--- src/rtl/frodo_pkg.sv ---
// Shared widths, FSM encoding and helpers for the MAC result writeback path.
package frodo_pkg;

  localparam int DEF_ADDR_WIDTH = 12;
  localparam int DEF_DATA_WIDTH = 64;

  typedef enum logic [1:0] {
    S_IDLE  = 2'd0,
    S_RUN   = 2'd1,
    S_DRAIN = 2'd2,
    S_FIN   = 2'd3
  } wbState_t;

  function automatic int ptrWidth(input int depth);
    return (depth > 1) ? $clog2(depth) : 1;
  endfunction

endpackage

--- src/rtl/macs_writeback_if.sv ---
// Job control, result stream and RAM write port of the MAC writeback block.
interface macs_writeback_if
  import frodo_pkg::*;
#(
  parameter int ADDR_WIDTH = DEF_ADDR_WIDTH,
  parameter int DATA_WIDTH = DEF_DATA_WIDTH
) ();

  logic                  start;
  logic [ADDR_WIDTH-1:0] base_addr;
  logic [ADDR_WIDTH-1:0] length;
  logic [DATA_WIDTH-1:0] res_data;
  logic                  res_valid;
  logic                  res_ready;
  logic                  wr_en;
  logic [ADDR_WIDTH-1:0] wr_addr;
  logic [DATA_WIDTH-1:0] wr_data;
  logic                  busy;
  logic                  done;

  modport master (
    output start, base_addr, length, res_data, res_valid,
    input  res_ready, wr_en, wr_addr, wr_data, busy, done
  );

  modport slave (
    input  start, base_addr, length, res_data, res_valid,
    output res_ready, wr_en, wr_addr, wr_data, busy, done
  );

endinterface

--- src/rtl/macs_writeback_fifo.sv ---
// Result buffer: synchronous FIFO where a pop frees its slot on the same edge as a push.
module wb_fifo
  import frodo_pkg::*;
#(
  parameter int WIDTH = DEF_DATA_WIDTH,
  parameter int DEPTH = 4
) (
  input  logic             clk,
  input  logic             rstn,
  input  logic             i_push,
  input  logic [WIDTH-1:0] i_data,
  input  logic             i_pop,
  output logic [WIDTH-1:0] o_data,
  output logic             o_full,
  output logic             o_empty
);

  localparam int PW = ptrWidth(DEPTH);
  localparam int CW = PW + 1;

  logic [WIDTH-1:0] r_mem [DEPTH];
  logic [PW-1:0]    r_wrPtr;
  logic [PW-1:0]    r_rdPtr;
  logic [CW-1:0]    r_count;
  logic             w_doPush;
  logic             w_doPop;

  assign o_full   = (r_count == CW'(DEPTH));
  assign o_empty  = (r_count == '0);
  assign o_data   = r_mem[r_rdPtr];
  assign w_doPop  = i_pop && !o_empty;
  assign w_doPush = i_push && (!o_full || w_doPop);

  // Pointers wrap naturally because DEPTH is a power of two.
  always_ff @(posedge clk) begin
    if (!rstn) begin
      r_wrPtr <= '0;
      r_rdPtr <= '0;
      r_count <= '0;
    end else begin
      if (w_doPush) r_wrPtr <= r_wrPtr + 1'b1;
      if (w_doPop)  r_rdPtr <= r_rdPtr + 1'b1;
      case ({w_doPush, w_doPop})
        2'b10:   r_count <= r_count + 1'b1;
        2'b01:   r_count <= r_count - 1'b1;
        default: r_count <= r_count;
      endcase
    end
  end

  always_ff @(posedge clk) begin
    if (w_doPush) r_mem[r_wrPtr] <= i_data;
  end

endmodule

--- src/rtl/macs_writeback.sv ---
// Streams packed MAC results into RAM at consecutive (wrapping) addresses from base_addr,
// buffering accepted beats so the write port runs at one word per cycle.
module macs_writeback
  import frodo_pkg::*;
#(
  parameter int ADDR_WIDTH = DEF_ADDR_WIDTH,
  parameter int DATA_WIDTH = DEF_DATA_WIDTH,
  parameter int FIFO_DEPTH = 4
) (
  input logic             clk,
  input logic             rstn,
  macs_writeback_if.slave bus
);

  wbState_t              r_state;
  wbState_t              w_nextState;
  logic [ADDR_WIDTH-1:0] r_len;
  logic [ADDR_WIDTH-1:0] r_accCount;
  logic [ADDR_WIDTH-1:0] r_wrCount;
  logic [ADDR_WIDTH-1:0] r_nextAddr;
  logic [ADDR_WIDTH-1:0] r_wrAddr;
  logic [DATA_WIDTH-1:0] r_wrData;
  logic                  r_wrEn;
  logic [DATA_WIDTH-1:0] w_fifoData;
  logic                  w_full;
  logic                  w_empty;
  logic                  w_push;
  logic                  w_pop;
  logic                  w_resReady;
  logic                  w_busy;
  logic                  w_done;
  logic                  w_startJob;

  assign w_startJob = (r_state == S_IDLE) && bus.start;

  always_ff @(posedge clk) begin
    if (!rstn) r_state <= S_IDLE;
    else       r_state <= w_nextState;
  end

  always_comb begin
    w_nextState = r_state;
    case (r_state)
      S_IDLE:  if (bus.start) w_nextState = (bus.length == '0) ? S_FIN : S_RUN;
      S_RUN:   if (r_accCount == r_len) w_nextState = S_DRAIN;
      S_DRAIN: if (w_empty && (r_wrCount == r_len)) w_nextState = S_FIN;
      S_FIN:   w_nextState = S_IDLE;
      default: w_nextState = S_IDLE;
    endcase
  end

  // Status is forced low while rstn is asserted so nothing looks active during reset.
  always_comb begin
    w_resReady = 1'b0;
    w_busy     = 1'b0;
    w_done     = 1'b0;
    if (rstn) begin
      w_resReady = (r_state == S_RUN) && !w_full && (r_accCount < r_len);
      w_busy     = (r_state == S_RUN) || (r_state == S_DRAIN);
      w_done     = (r_state == S_FIN);
    end
  end

  assign w_push = bus.res_valid && w_resReady;
  assign w_pop  = w_busy && !w_empty;

  wb_fifo #(
    .WIDTH (DATA_WIDTH),
    .DEPTH (FIFO_DEPTH)
  ) u_fifo (
    .clk     (clk),
    .rstn    (rstn),
    .i_push  (w_push),
    .i_data  (bus.res_data),
    .i_pop   (w_pop),
    .o_data  (w_fifoData),
    .o_full  (w_full),
    .o_empty (w_empty)
  );

  // Job counters and the registered RAM port; the address advances once per popped word.
  always_ff @(posedge clk) begin
    if (!rstn) begin
      r_len      <= '0;
      r_accCount <= '0;
      r_wrCount  <= '0;
      r_nextAddr <= '0;
      r_wrEn     <= 1'b0;
      r_wrAddr   <= '0;
      r_wrData   <= '0;
    end else begin
      if (w_startJob) begin
        r_len      <= bus.length;
        r_accCount <= '0;
        r_wrCount  <= '0;
        r_nextAddr <= bus.base_addr;
      end else begin
        if (w_push) r_accCount <= r_accCount + 1'b1;
        if (w_pop) begin
          r_wrCount  <= r_wrCount + 1'b1;
          r_nextAddr <= r_nextAddr + 1'b1;
        end
      end
      r_wrEn <= w_pop;
      if (w_pop) begin
        r_wrAddr <= r_nextAddr;
        r_wrData <= w_fifoData;
      end
    end
  end

  assign bus.res_ready = w_resReady;
  assign bus.busy      = w_busy;
  assign bus.done      = w_done;
  assign bus.wr_en     = r_wrEn;
  assign bus.wr_addr   = r_wrAddr;
  assign bus.wr_data   = r_wrData;

endmodule

--- src/flat_wrapper.sv ---
// flat-port wrapper written by rule: the top's interface ports become plain ports
module macs_writeback_flat import frodo_pkg::*;
#(
  parameter int ADDR_WIDTH = DEF_ADDR_WIDTH,
  parameter int DATA_WIDTH = DEF_DATA_WIDTH,
  parameter int FIFO_DEPTH = 4
)
  (clk, rstn, bus_start, bus_base_addr, bus_length, bus_res_data, bus_res_valid, bus_res_ready, bus_wr_en, bus_wr_addr, bus_wr_data, bus_busy, bus_done);
  macs_writeback_if #(.ADDR_WIDTH(ADDR_WIDTH), .DATA_WIDTH(DATA_WIDTH)) bus_i ();
  input logic clk;
  input logic rstn;
  input wire logic [$bits(bus_i.start)-1:0] bus_start;
  input wire logic [$bits(bus_i.base_addr)-1:0] bus_base_addr;
  input wire logic [$bits(bus_i.length)-1:0] bus_length;
  input wire logic [$bits(bus_i.res_data)-1:0] bus_res_data;
  input wire logic [$bits(bus_i.res_valid)-1:0] bus_res_valid;
  output wire logic [$bits(bus_i.res_ready)-1:0] bus_res_ready;
  output wire logic [$bits(bus_i.wr_en)-1:0] bus_wr_en;
  output wire logic [$bits(bus_i.wr_addr)-1:0] bus_wr_addr;
  output wire logic [$bits(bus_i.wr_data)-1:0] bus_wr_data;
  output wire logic [$bits(bus_i.busy)-1:0] bus_busy;
  output wire logic [$bits(bus_i.done)-1:0] bus_done;
  assign bus_i.start = bus_start;
  assign bus_i.base_addr = bus_base_addr;
  assign bus_i.length = bus_length;
  assign bus_i.res_data = bus_res_data;
  assign bus_i.res_valid = bus_res_valid;
  assign bus_res_ready = bus_i.res_ready;
  assign bus_wr_en = bus_i.wr_en;
  assign bus_wr_addr = bus_i.wr_addr;
  assign bus_wr_data = bus_i.wr_data;
  assign bus_busy = bus_i.busy;
  assign bus_done = bus_i.done;
  macs_writeback #(.ADDR_WIDTH(ADDR_WIDTH), .DATA_WIDTH(DATA_WIDTH), .FIFO_DEPTH(FIFO_DEPTH)) u_core (.clk(clk), .rstn(rstn), .bus(bus_i));
endmodule
--- config.mk ---
export PLATFORM = ihp-sg13g2
export DESIGN_NAME = macs_writeback_flat
export DESIGN_NICKNAME = d
export VERILOG_FILES = /design/src/rtl/frodo_pkg.sv /design/src/rtl/macs_writeback_if.sv /design/src/rtl/macs_writeback_fifo.sv /design/src/rtl/macs_writeback.sv /design/src/flat_wrapper.sv
export SDC_FILE = /design/constraint.sdc
export NUM_CORES = 1
export LEC_CHECK = 0
export ABC_AREA = 1
export CORE_ASPECT_RATIO = 2
export CORE_MARGIN = 22
export CORE_UTILIZATION = 60
export CTS_CLUSTER_SIZE = 7
export DETAILED_ROUTE_END_ITERATION = 10
export DONT_BUFFER_PORTS = 1
export PLACE_DENSITY = 0.87
export REMOVE_ABC_BUFFERS = 1
export SLEW_MARGIN = 10
export SYNTH_ARGS = -nofsm -noshare
export SYNTH_HDL_FRONTEND = slang
export SYNTH_SLANG_ARGS = --single-unit
--- constraint.sdc ---
create_clock -name clk -period 2.2 [get_ports clk]
set_clock_uncertainty 0.15 [all_clocks]
set_input_delay 0.44 -clock clk [delete_from_list [all_inputs] [get_ports clk]]
set_output_delay 0.44 -clock clk [all_outputs]
set_load 0.01 [all_outputs]
---- After elaboration in Yosys (flattened, before gate mapping) ----
Memories as Yosys holds them, arrays and structs flattened. A register that Yosys moved wholly into a read port is not among the register bits.
Index checks and enable logic that the tools add are counted.
word-level totals
  register bits ........................... 70
  bits in writable memories ............... 256
  input port bits ......................... 92
  output and inout port bits .............. 80
  word-level logic and storage cells ...... 64
  memories kept ........................... 1
operators by class
  $add $sub $neg .......................... 7
  $lt $le $gt $ge ......................... 1
  equal/unequal tests ..................... 11
  mux-type cells .......................... 13
  bitwise logic cells ..................... 1
  reductions and logical operators ........ 20
memory list
  name                 depth  width  rd ports  clocked after Yosys merged registers in  write ports  RTL line                   RTL
  u_core.u_fifo.r_mem  4      64     1         1                                        1            macs_writeback_fifo.sv:21  logic [WIDTH-1:0] r_mem [DEPTH];
operators with widths
  cell                     count
  $add A12 B1 Y12 const B  3
  $eq A12 B12 Y1           2
  $mux W12                 2
  $logic_not A12 Y1        1
  $lt A12 B12 Y1           1
  $logic_and A1 B1 Y1      8
  $mux W2                  4
  $pmux W2 S4              1
  $eq A2 B2 Y1 const B     3
  $pmux W3 S2              1
  $mux W1                  5
  $add A2 B1 Y2 const B    2
  $eq A2 B1 Y1 const B     2
  $ne A2 B1 Y1 const B     2
  $reduce_bool A2 Y1       2
  $add A3 B1 Y3 const B    1
  $eq A3 B3 Y1 const B     1
  $logic_not A1 Y1         3
  $logic_not A3 Y1         1
  $reduce_and A3 Y1        1
  $sub A3 B1 Y3 const B    1
  $logic_not A2 Y1         1
  $logic_or A1 B1 Y1       2
  $ne A2 B2 Y1 const B     1
  other kinds (2)          2

---- Depth between registers and ports, before layout ----
Gate-level depths: netlist of the first run.
  depth in word-level cells ............... 9
  gate-level depth with buffers ........... 16
  mapped depth without buffers ............ 13

---- Hierarchy ----
From an unflattened synthesis of the first run, not the netlist that was laid out.
second synthesis, totals
  cell total of the unflattened synthesis .. 2045
  area, all modules ....................... 34229.8 um2
modules (own cells, without submodules)
  module          instances  cells an instance  area an instance (um2)  seq. area each (um2)
  wb_fifo         1          1317               23006.0                 12982.0
  macs_writeback  1          728                11223.8                 6221.6

---- Least setup slack after synthesis of the first run ----
OpenSTA, ideal clock, no wires.
  kind .................................... input to register
  from .................................... input port rstn
  to ...................................... memory u_core.u_fifo.r_mem[2][41] (netlist name)
  library setup time ...................... 0.126 ns
  data arrival time ....................... 1.512 ns
  required time ........................... 1.924 ns
  setup slack ............................. 0.412 ns
  stages .................................. 15
  path buffers ............................ 5
  cells stage by stage .................... buf_8 -> inv_2 -> nor2_1 -> o21ai_1 -> a21oi_1 -> nand2_1 -> a21oi_2 -> nand3_1 -> buf_8 -> inv_2 -> nand3b_1 -> buf_2 -> buf_8 -> buf_8 -> o21ai_1
between the ends
  cells in the longest elaborated chain, start to end .. 7
  elaborated cells between the ends (all ways) .. 9
  those cells by class .................... mux (4); reduce/logical (5)
RTL lines
  element                          RTL line                   RTL
  start, declared                  flat_wrapper.sv:11         input logic rstn;
  $mux W1                          macs_writeback.sv:57       if (rstn) begin
  $logic_and A1 B1 Y1              macs_writeback.sv:65       assign w_pop = w_busy && !w_empty;
  $logic_and A1 B1 Y1              macs_writeback_fifo.sv:31  assign w_doPop = i_pop && !o_empty;
  $logic_or A1 B1 Y1               macs_writeback_fifo.sv:32  assign w_doPush = i_push && (!o_full || w_doPop);
  $logic_and A1 B1 Y1 *            macs_writeback_fifo.sv:32
  $mux W1 *                        macs_writeback_fifo.sv:52  if (w_doPush) r_mem[r_wrPtr] <= i_data;
  $mux W1 (not written as such) *  macs_writeback_fifo.sv:52
  end, declared                    macs_writeback_fifo.sv:21
Mark *: on every way between the ends. The rest lies on a longest branch, timed or not.

---- Worst setup path in the final report of the first run ----
  from .................................... register u_core.r_accCount[6]
  to ...................................... memory u_core.u_fifo.r_mem[2][9] (netlist name)
between the ends
  cells in the longest elaborated chain, start to end .. 7
RTL lines
  element                        RTL line                   RTL
  start, declared                macs_writeback.sv:18       logic [ADDR_WIDTH-1:0] r_accCount;
  start signal, assigned         macs_writeback.sv:98       if (w_push) r_accCount <= r_accCount + 1'b1;
  $lt A12 B12 Y1                 macs_writeback.sv:58       w_resReady = (r_state == S_RUN) && !w_full && (r_accCount < r_len);
  $logic_and A1 B1 Y1            macs_writeback.sv:58
  $mux W1                        macs_writeback.sv:57
  $logic_and A1 B1 Y1            macs_writeback.sv:64       assign w_push = bus.res_valid && w_resReady;
  $logic_and A1 B1 Y1            macs_writeback_fifo.sv:32
  $mux W1                        macs_writeback_fifo.sv:52
  $mux W1 (not written as such)  macs_writeback_fifo.sv:52
No other way between the ends.

==> flow_summary.yaml, run 1 <==
run_status:
  run_status: "completed"
yosys:
  compound_gate_portion_of_the_synthesized_area_pct: 18.89
  synth_simple_gate_area_share_pct: 13.64
  synth_top_area_share_pct: 57.25
  netlist_area_mm2: 0.03337
  synth_seq_area_share_pct: 57.25
  synth.top_cells.by_area: "sg13g2_dfrbpq_1 (57%), sg13g2_o21ai_1 (12%), sg13g2_nand2_1 (7.7%)"
  post_synth_xor_area_fraction_pct: 1.131
  main_combinational_cell_family_by_area_after_synthesis: "compound AO/OA/AOI/OAI gates"
  dominant_cell_type_by_area_after_synthesis: "sg13g2_dfrbpq_1"
  postSynthAreaPerCell_um2: 16.13
  synth-seq-cells: 390
  yosysUniqueCellTypes: 31
  dominantRegCellSynth: "sg13g2_dfrbpq_1"
  multiplexer_share_of_the_synthesized_area_pct: 0
  yosys_warnings: 1
  synthMostInstantiatedCell: "sg13g2_o21ai_1"
  syn-instance-count: 2069
  synthTopCellsByCount: "sg13g2_o21ai_1 (435), sg13g2_dfrbpq_1 (390), sg13g2_nand2_1 (352), sg13g2_inv_1 (248), sg13g2_a21oi_1 (184)"
detailed_routing:
  drt-total-wl_mm: 66.13
  drt_iter0_drc: 1024
  metal2_length_mm: 36.85
  wl_metal3_mm: 24.58
  via_count: 15487
  route.antenna.remaining_nets: 0
  route.metal4.wl_mm: 4.674
  detail_route.vias_per_cell: 5.904
  detailed_route_drc_error_count: 0
  dr.pass1.iters: 5
  avg_wl_per_cell_um: 25.21
setup_path:
  critPathMaxStageDelay_ns: 0.21
  r2r_start: "u_core.r_accCount[6]"
  worstPathBufferInverterCount: 6
  start_kind: "flop"
  cp-startpoint: "u_core.r_accCount[6]"
  crit_path_cell_trace: "inv_1 -> o21ai_1 -> nor2_2 -> nand3_1 -> nor2_2 -> nand2_2 -> nand3_1 -> buf_1 -> inv_2 -> nand3b_1 -> buf_4 -> buf_2 -> buf_1 -> nand2_1 -> o21ai_1"
  cp_max_fo: 7
  r2r.worst_path.cells: 15
  critPathArrivalTime_ns: 2.02
  path_class: "reg2reg"
  worst_path_depth: 15
  cp.required_ns: 2.18
  critPathCapture: "u_core.u_fifo.r_mem[2][9]"
  critical_path.reg2reg.endpoint: "u_core.u_fifo.r_mem[2][9]"
  crit_path_top_delay_cell: "sg13g2_dfrbpq_1"
  rrSetupSlack_ns: 0.16
  crit_path_end_kind: "flop"
  path_delay_family: "simple AND/OR/NAND/NOR gates"
layout:
  final_layout_size_suffix_gt1_share_pct: 5.833
  n_antenna_cell: 0
  nets: 2716
  finalNonFillerCells: 2623
  flow.area_growth_from_synthesis_pct: 18.96
  final_design_area_no_fill_mm2: 0.03970
sta:
  slew_viol_final: 0
  post_route_setup_tns_ns: 0
  timing.fmax_mhz: 490.6
  post-route-worst-setup-slack_ns: 0.1615
  fanout_violations: 0
  final.period_utilization_pct: 92.66
  worstMarginPinSlew_ns: 0.3608
  relative_slew_slack_pct: 85.61
  min_period_ns: 2.038
  finalHoldViolCount: 0
  setup_viol: 0
worst_hold_path:
  holdCritPathClass: "in2reg"
clock_network:
  root_buffer: "sg13g2_buf_16"
  hold_buffers: 0
  htree_depth: 3
  clock_path_buffers: 3
  worstSkewPairLatency_ns: 0.28
  cts_tree: "done"
  cts_inserted_buffers: 65
  tritoncts_num_sinks: 390
  clkSlewWorstSetupHoldPaths_ns: 0.02
placement:
  place.detailed.instances: 2552
  dpl-instance-area_mm2: 0.03668
  port_buffers: 0
  dp_slack_ns: -0.08332
  globalplace.congestion: 0.5395
  dp_hpwl_mm: 50.40
floorplan:
  placementRows: 88
  n_tap_cell: 0
  initial_cell_density_of_the_core_pct: 60.23
  dieHeight_um: 377.5
  fp.dieArea_mm2: 0.07957
  die_w_um: 210.8
  floorplan.io_pins: 172
  fp.coreArea_mm2: 0.05540
power_and_ir_drop:
  power.share.switching_pct: 19.24
  power_density_mw_per_mm2: 511.2
  power_leakage_nw: 1241
  p_clk_share_pct: 31.5
  finalPower_mw: 20.29
  cell_internal_pwr_mw: 16.39
  power.share.sequential_pct: 57.4
  vdd_drop_max_mv: 12.64
  p_comb_share_pct: 11.1
  netSwitchingPower_mw: 3.904
grt:
  grt_first_pass_wirelength_mm: 102.2
  maximum_number_of_pins_on_one_net_before_global_route_repair: 101
  grt_util_metal4_pct: 0.8684
  gr-usage-all-layers_pct: 10.95
  via_count_of_the_first_global_routing_pass: 14721
  antenna_found_initial: 0
  grt_most_used_layer: "Metal2"
  use_metal2_pct: 31.00
  groute.layer.metal3.usage_pct: 14.03
  gr-total-overflow: 0
job:
  drv_cap: 0
[power groups by stage]
stage,clock [mW],combinational [mW],sequential (mW)
after floorplan,0,1.54,11.6
after global placement,0,2.05,11.7
after detailed placement,0,2.16,11.7
after CTS,6.42,2.21,11.7
after global routing,6.67,2.53,11.7
final,6.39,2.25,11.7
[routing by layer]
layer	vias to the layer above	part of all wire, %
Metal2	6946	56
Metal4	3	7.1
Metal1	7845	-
Metal5	-	0.047
Metal3	693	37
[sequential cells by signal, indices dropped and copies added (netlist names)]
| signal | flops |
|---|---|
| u_core.u_fifo.r_wrPtr | 2 |
| u_core.r_accCount | 12 |
| u_core.r_nextAddr | 12 |
| u_core.bus.wr_en | 1 |
| u_core.u_fifo.r_count | 3 |
| u_core.bus.wr_addr | 12 |
| u_core.u_fifo.r_mem | 256 |
| u_core.r_state | 2 |
| u_core.bus.wr_data | 64 |
| u_core.r_wrCount | 12 |
| u_core.u_fifo.r_rdPtr | 2 |
| u_core.r_len | 12 |
[cell families after synthesis]
kind of cell              count (synthesis)
DFF                                     390
buffers and inverters                   395
AOI/OAI and AO/OA                       681
other                                     1
and+or+nand+nor                         576
xor gates and xnor gates                 26
[area by class of cell]
class	instances	area, µm²
inverters	252	1379
flip-flops and latches	390	19110
clock inverters	1	7.258
multi-input cells	1283	11250
tie cells	390	2830
clock buffers	65	2948
fillers	2380	15710
repair buffers	242	2183
[metrics by stage]
| stage | hold WS [ns] | utilization, % |
|---|---|---|
| 2_1_floorplan | 0.1144 | - |
| 3_3_place_gp | 0.1245 | 66.19 |
| 3_5_place_dp | 0.1287 | 66.20 |
| 4_1_cts | 0.04601 | 71.54 |
| 5_1_grt | 0.06044 | 71.65 |
| 6_report | 0.1103 | 71.65 |
[layout by cell type, fill, tap and decap left out, types with 6 or more instances in the layout]
master / instances
sg13g2_tiehi: 390
sg13g2_nand2b_1: 58
sg13g2_xor2_1: 15
sg13g2_dfrbpq_1: 390
sg13g2_and2_1: 6
sg13g2_buf_8: 16
sg13g2_nand4_1: 7
sg13g2_nor2_1: 61
sg13g2_buf_1: 180
sg13g2_xnor2_1: 11
sg13g2_nor2_2: 7
sg13g2_inv_1: 248
sg13g2_a22oi_1: 57
sg13g2_buf_2: 31
sg13g2_nand2_2: 8
sg13g2_nor3_1: 33
sg13g2_nand3_1: 30
sg13g2_buf_16: 65
sg13g2_a21oi_1: 184
sg13g2_buf_4: 15
sg13g2_o21ai_1: 435
sg13g2_nand2_1: 351
[repair_timing]
action                                  4_1_cts  5_1_grt
setup buffers                                 0        5
resized for setup                             0        8
endpoints found under the setup margin        0       92
endpoints found under the hold margin         0        0
[worst min-delay path by stage]
stage                                          start                         end  slack (ns)  depth (start not counted)
after global placement      u_core.u_fifo.r_rdPtr[1]    u_core.u_fifo.r_rdPtr[1]        0.12                          2
after global routing                 bus_res_data[1]   u_core.u_fifo.r_mem[0][1]        0.06                          2
final                               bus_res_data[53]  u_core.u_fifo.r_mem[0][53]        0.11                          2
after CTS                           bus_res_data[60]  u_core.u_fifo.r_mem[0][60]        0.05                          2
after floorplan             u_core.u_fifo.r_rdPtr[1]    u_core.u_fifo.r_rdPtr[1]        0.11                          2
after detailed placement  u_core.u_fifo.r_mem[3][16]  u_core.u_fifo.r_mem[3][16]        0.13                          2
Power figures use the tool's default switching activity.
==> run 2, diff against run 1 <==
- SYNTH_HIERARCHICAL: default -> 1
==> flow_summary.yaml, run 2 <==
detailed_routing:
  route.antenna.remaining_nets: 0
  detailed_route_drc_error_count: 0
  avg_wl_per_cell_um: 25.64
  dr.pass1.iters: 7
  metal2_length_mm: 37.64
  drt_iter0_drc: 947
  via_count: 15280
  wl_metal3_mm: 24.21
  detail_route.vias_per_cell: 5.957
  route.metal4.wl_mm: 3.853
  drt-total-wl_mm: 65.77
power_and_ir_drop:
  p_clk_share_pct: 33.2
  power_density_mw_per_mm2: 487.2
  power.share.switching_pct: 18.05
  cell_internal_pwr_mw: 15.79
  power.share.sequential_pct: 58.4
  vdd_drop_max_mv: 8.015
  p_comb_share_pct: 8.4
  power_leakage_nw: 1314
  netSwitchingPower_mw: 3.478
sta:
  grt_setup_unrepaired: "false"
  min_period_ns: 2.052
  timing.fmax_mhz: 487.4
  fanout_violations: 0
  slew_viol_final: 0
  setup_viol: 0
  post_route_setup_tns_ns: 0
  relative_slew_slack_pct: 87.82
  finalHoldViolCount: 0
  whs_ns: 0.1269
  final.period_utilization_pct: 93.26
  worstMarginPinSlew_ns: 0.3054
yosys:
  synth.top_cells.by_area: "sg13g2_dfrbpq_1 (56%), sg13g2_o21ai_1 (9.5%), sg13g2_nand2_1 (7.5%)"
  netlist_area_mm2: 0.03423
  dominant_cell_type_by_area_after_synthesis: "sg13g2_dfrbpq_1"
  syn-instance-count: 2045
  postSynthAreaPerCell_um2: 16.74
  synth_top_area_share_pct: 56.10
  yosysUniqueCellTypes: 29
  synth_seq_area_share_pct: 56.10
  yosys_warnings: 5
  synthTopCellsByCount: "sg13g2_dfrbpq_1 (392), sg13g2_o21ai_1 (360), sg13g2_nand2_1 (353), sg13g2_inv_1 (197), sg13g2_a21oi_1 (174)"
  synth-seq-cells: 392
  dominantRegCellSynth: "sg13g2_dfrbpq_1"
  synthMostInstantiatedCell: "sg13g2_dfrbpq_1"
setup_path:
  cp_max_fo: 7
  path_class: "reg2reg"
  crit_path_end_kind: "flop"
  cp.required_ns: 2.19
  start_kind: "flop"
  r2r.worst_path.cells: 18
  critPathArrivalTime_ns: 2.04
layout:
  nets: 2659
  n_antenna_cell: 0
  final_design_area_no_fill_mm2: 0.03956
  flow.area_growth_from_synthesis_pct: 15.55
  largest_reg_flops: 256
  fillCellCount: 2553
  finalNonFillerCells: 2565
  max_flop_register: "u_core/u_fifo/r_mem"
  final_layout_size_suffix_gt1_share_pct: 9.396
  commonest_cells_after_routing_fill_and_taps_aside: "sg13g2_dfrbpq_1 (392), sg13g2_tiehi (392), sg13g2_o21ai_1 (360)"
floorplan:
  n_tap_cell: 0
  initial_cell_density_of_the_core_pct: 60.40
  die_w_um: 212.9
  dieHeight_um: 381.8
  fp.dieArea_mm2: 0.08129
  floorplan.io_pins: 172
  fp.coreArea_mm2: 0.05668
  placementRows: 89
placement:
  place.detailed.instances: 2498
  dpl-instance-area_mm2: 0.03656
  dp_hpwl_mm: 50.04
  port_buffers: 0
  globalplace.congestion: 0.5125
worst_hold_path:
  hold_path_cell_cnt: 2
  holdCritPathClass: "in2reg"
clock_network:
  hold_buffers: 0
  worstSkewPairLatency_ns: 0.29
  root_buffer: "sg13g2_buf_16"
  cts_inserted_buffers: 65
  htree_depth: 3
  cts_tree: "done"
  clkSlewWorstSetupHoldPaths_ns: 0.02
  clock_path_buffers: 3
  tritoncts_num_sinks: 392
grt:
  via_count_of_the_first_global_routing_pass: 14709
  grt_first_pass_wirelength_mm: 101.7
  antenna_found_initial: 0
  gr-usage-all-layers_pct: 10.59
  gr-total-overflow: 0
  maximum_number_of_pins_on_one_net_before_global_route_repair: 102
run_status:
  run_status: "completed"
job:
  drv_cap: 0
run 2: cell types whose count changed after synthesis, sizes merged, moves of 5 or more:
cell / change
a21oi: -11
and2: -5
o21ai: -75
nor2: -19
inv: -51
xor2: -8
nand3: +65
nor3: -6
nand2: +112
xnor2: +9
a22oi: +10
nand2b: -47
run 2: what timing repair did:
action / 4_1_cts / 5_1_grt
resized for setup: 0 / 4
endpoints found under the hold margin: 0 / 0
setup endpoints to repair: 0 / 43
setup buffers: 0 / 2
run 2: kinds of logic (layout without fill, tap and decap cells):
kind of cell    after synthesis  in the layout  synth area share, %
buf+inv                     342            472                9.594
xor+xnor                     27             27                1.145
simple gates                680            680                16.79
other cells                   2            392              0.04241
compound gates              601            601                16.28
flops                       392            392                56.10
mux                           1              1              0.05301
run 2: final cells by class:
cell class	instances	area (µm²)	share of cell area, %
timing repair buffer	206	1724	4.358
sequential	392	19200	48.55
multi-input combinational	1309	11730	29.65
inverter	201	1105	2.793
clock buffer	65	2948	7.454
tie	392	2845	7.192
run 2: metrics by stage:
step | setup WS (ns) | utilization (%) | total power, mW
after floorplan | -6.598 | - | 12.43
after global placement | 0.07878 | 64.51 | 12.78
after detailed placement | 0.004680 | 64.51 | 12.88
after CTS | 0.1074 | 69.71 | 19.30
after global routing | 0.004172 | 69.79 | 19.84
final | 0.1483 | 69.79 | 19.27
run 2: metal layers:
metal   share of wire (%)  GRT usage [%]
Metal5              0.096              0
Metal4                5.9         0.4023
Metal3                 37          13.77
Metal2                 57          29.96
run 2: path summary, 6_finish.rpt:
path / slack, ns / end / start
worst max register to register: 0.15 / u_core/u_fifo/r_mem[2][24] / u_core/r_len[6]
worst min register to register: 0.14 / u_core/u_fifo/r_mem[2][35] / u_core/u_fifo/r_mem[2][35]
worst max-delay path: 0.15 / u_core/u_fifo/r_mem[2][24] / u_core/r_len[6]
worst min-delay path: 0.13 / u_core/r_len[3] / bus_length[3]
run 2: power groups by stage:
stage                     Clock, mW  Combinational (mW)  Sequential, mW
after floorplan                   0                1.22            11.2
after global placement            0                1.48            11.3
after detailed placement          0                1.56            11.3
after CTS                      6.45                1.59            11.3
after global routing           6.70                1.83            11.3
final                          6.40                1.61            11.3
run 2: critical path, cell delays in order, from the launching register on:
cell             delay (ns)
sg13g2_dfrbpq_1        0.25
sg13g2_inv_1           0.12
sg13g2_nand2_1         0.07
sg13g2_nand3_1         0.07
sg13g2_nor2b_1         0.12
sg13g2_nand2_1         0.09
sg13g2_nor2_2          0.08
sg13g2_nor2b_1         0.13
sg13g2_nor2_2          0.05
sg13g2_nand2_2         0.04
sg13g2_inv_2           0.03
sg13g2_nand2_2         0.05
sg13g2_inv_2           0.04
sg13g2_nand3_1         0.05
sg13g2_buf_4           0.13
sg13g2_buf_1           0.14
sg13g2_buf_2           0.17
sg13g2_nand2_2         0.06
sg13g2_o21ai_1         0.06
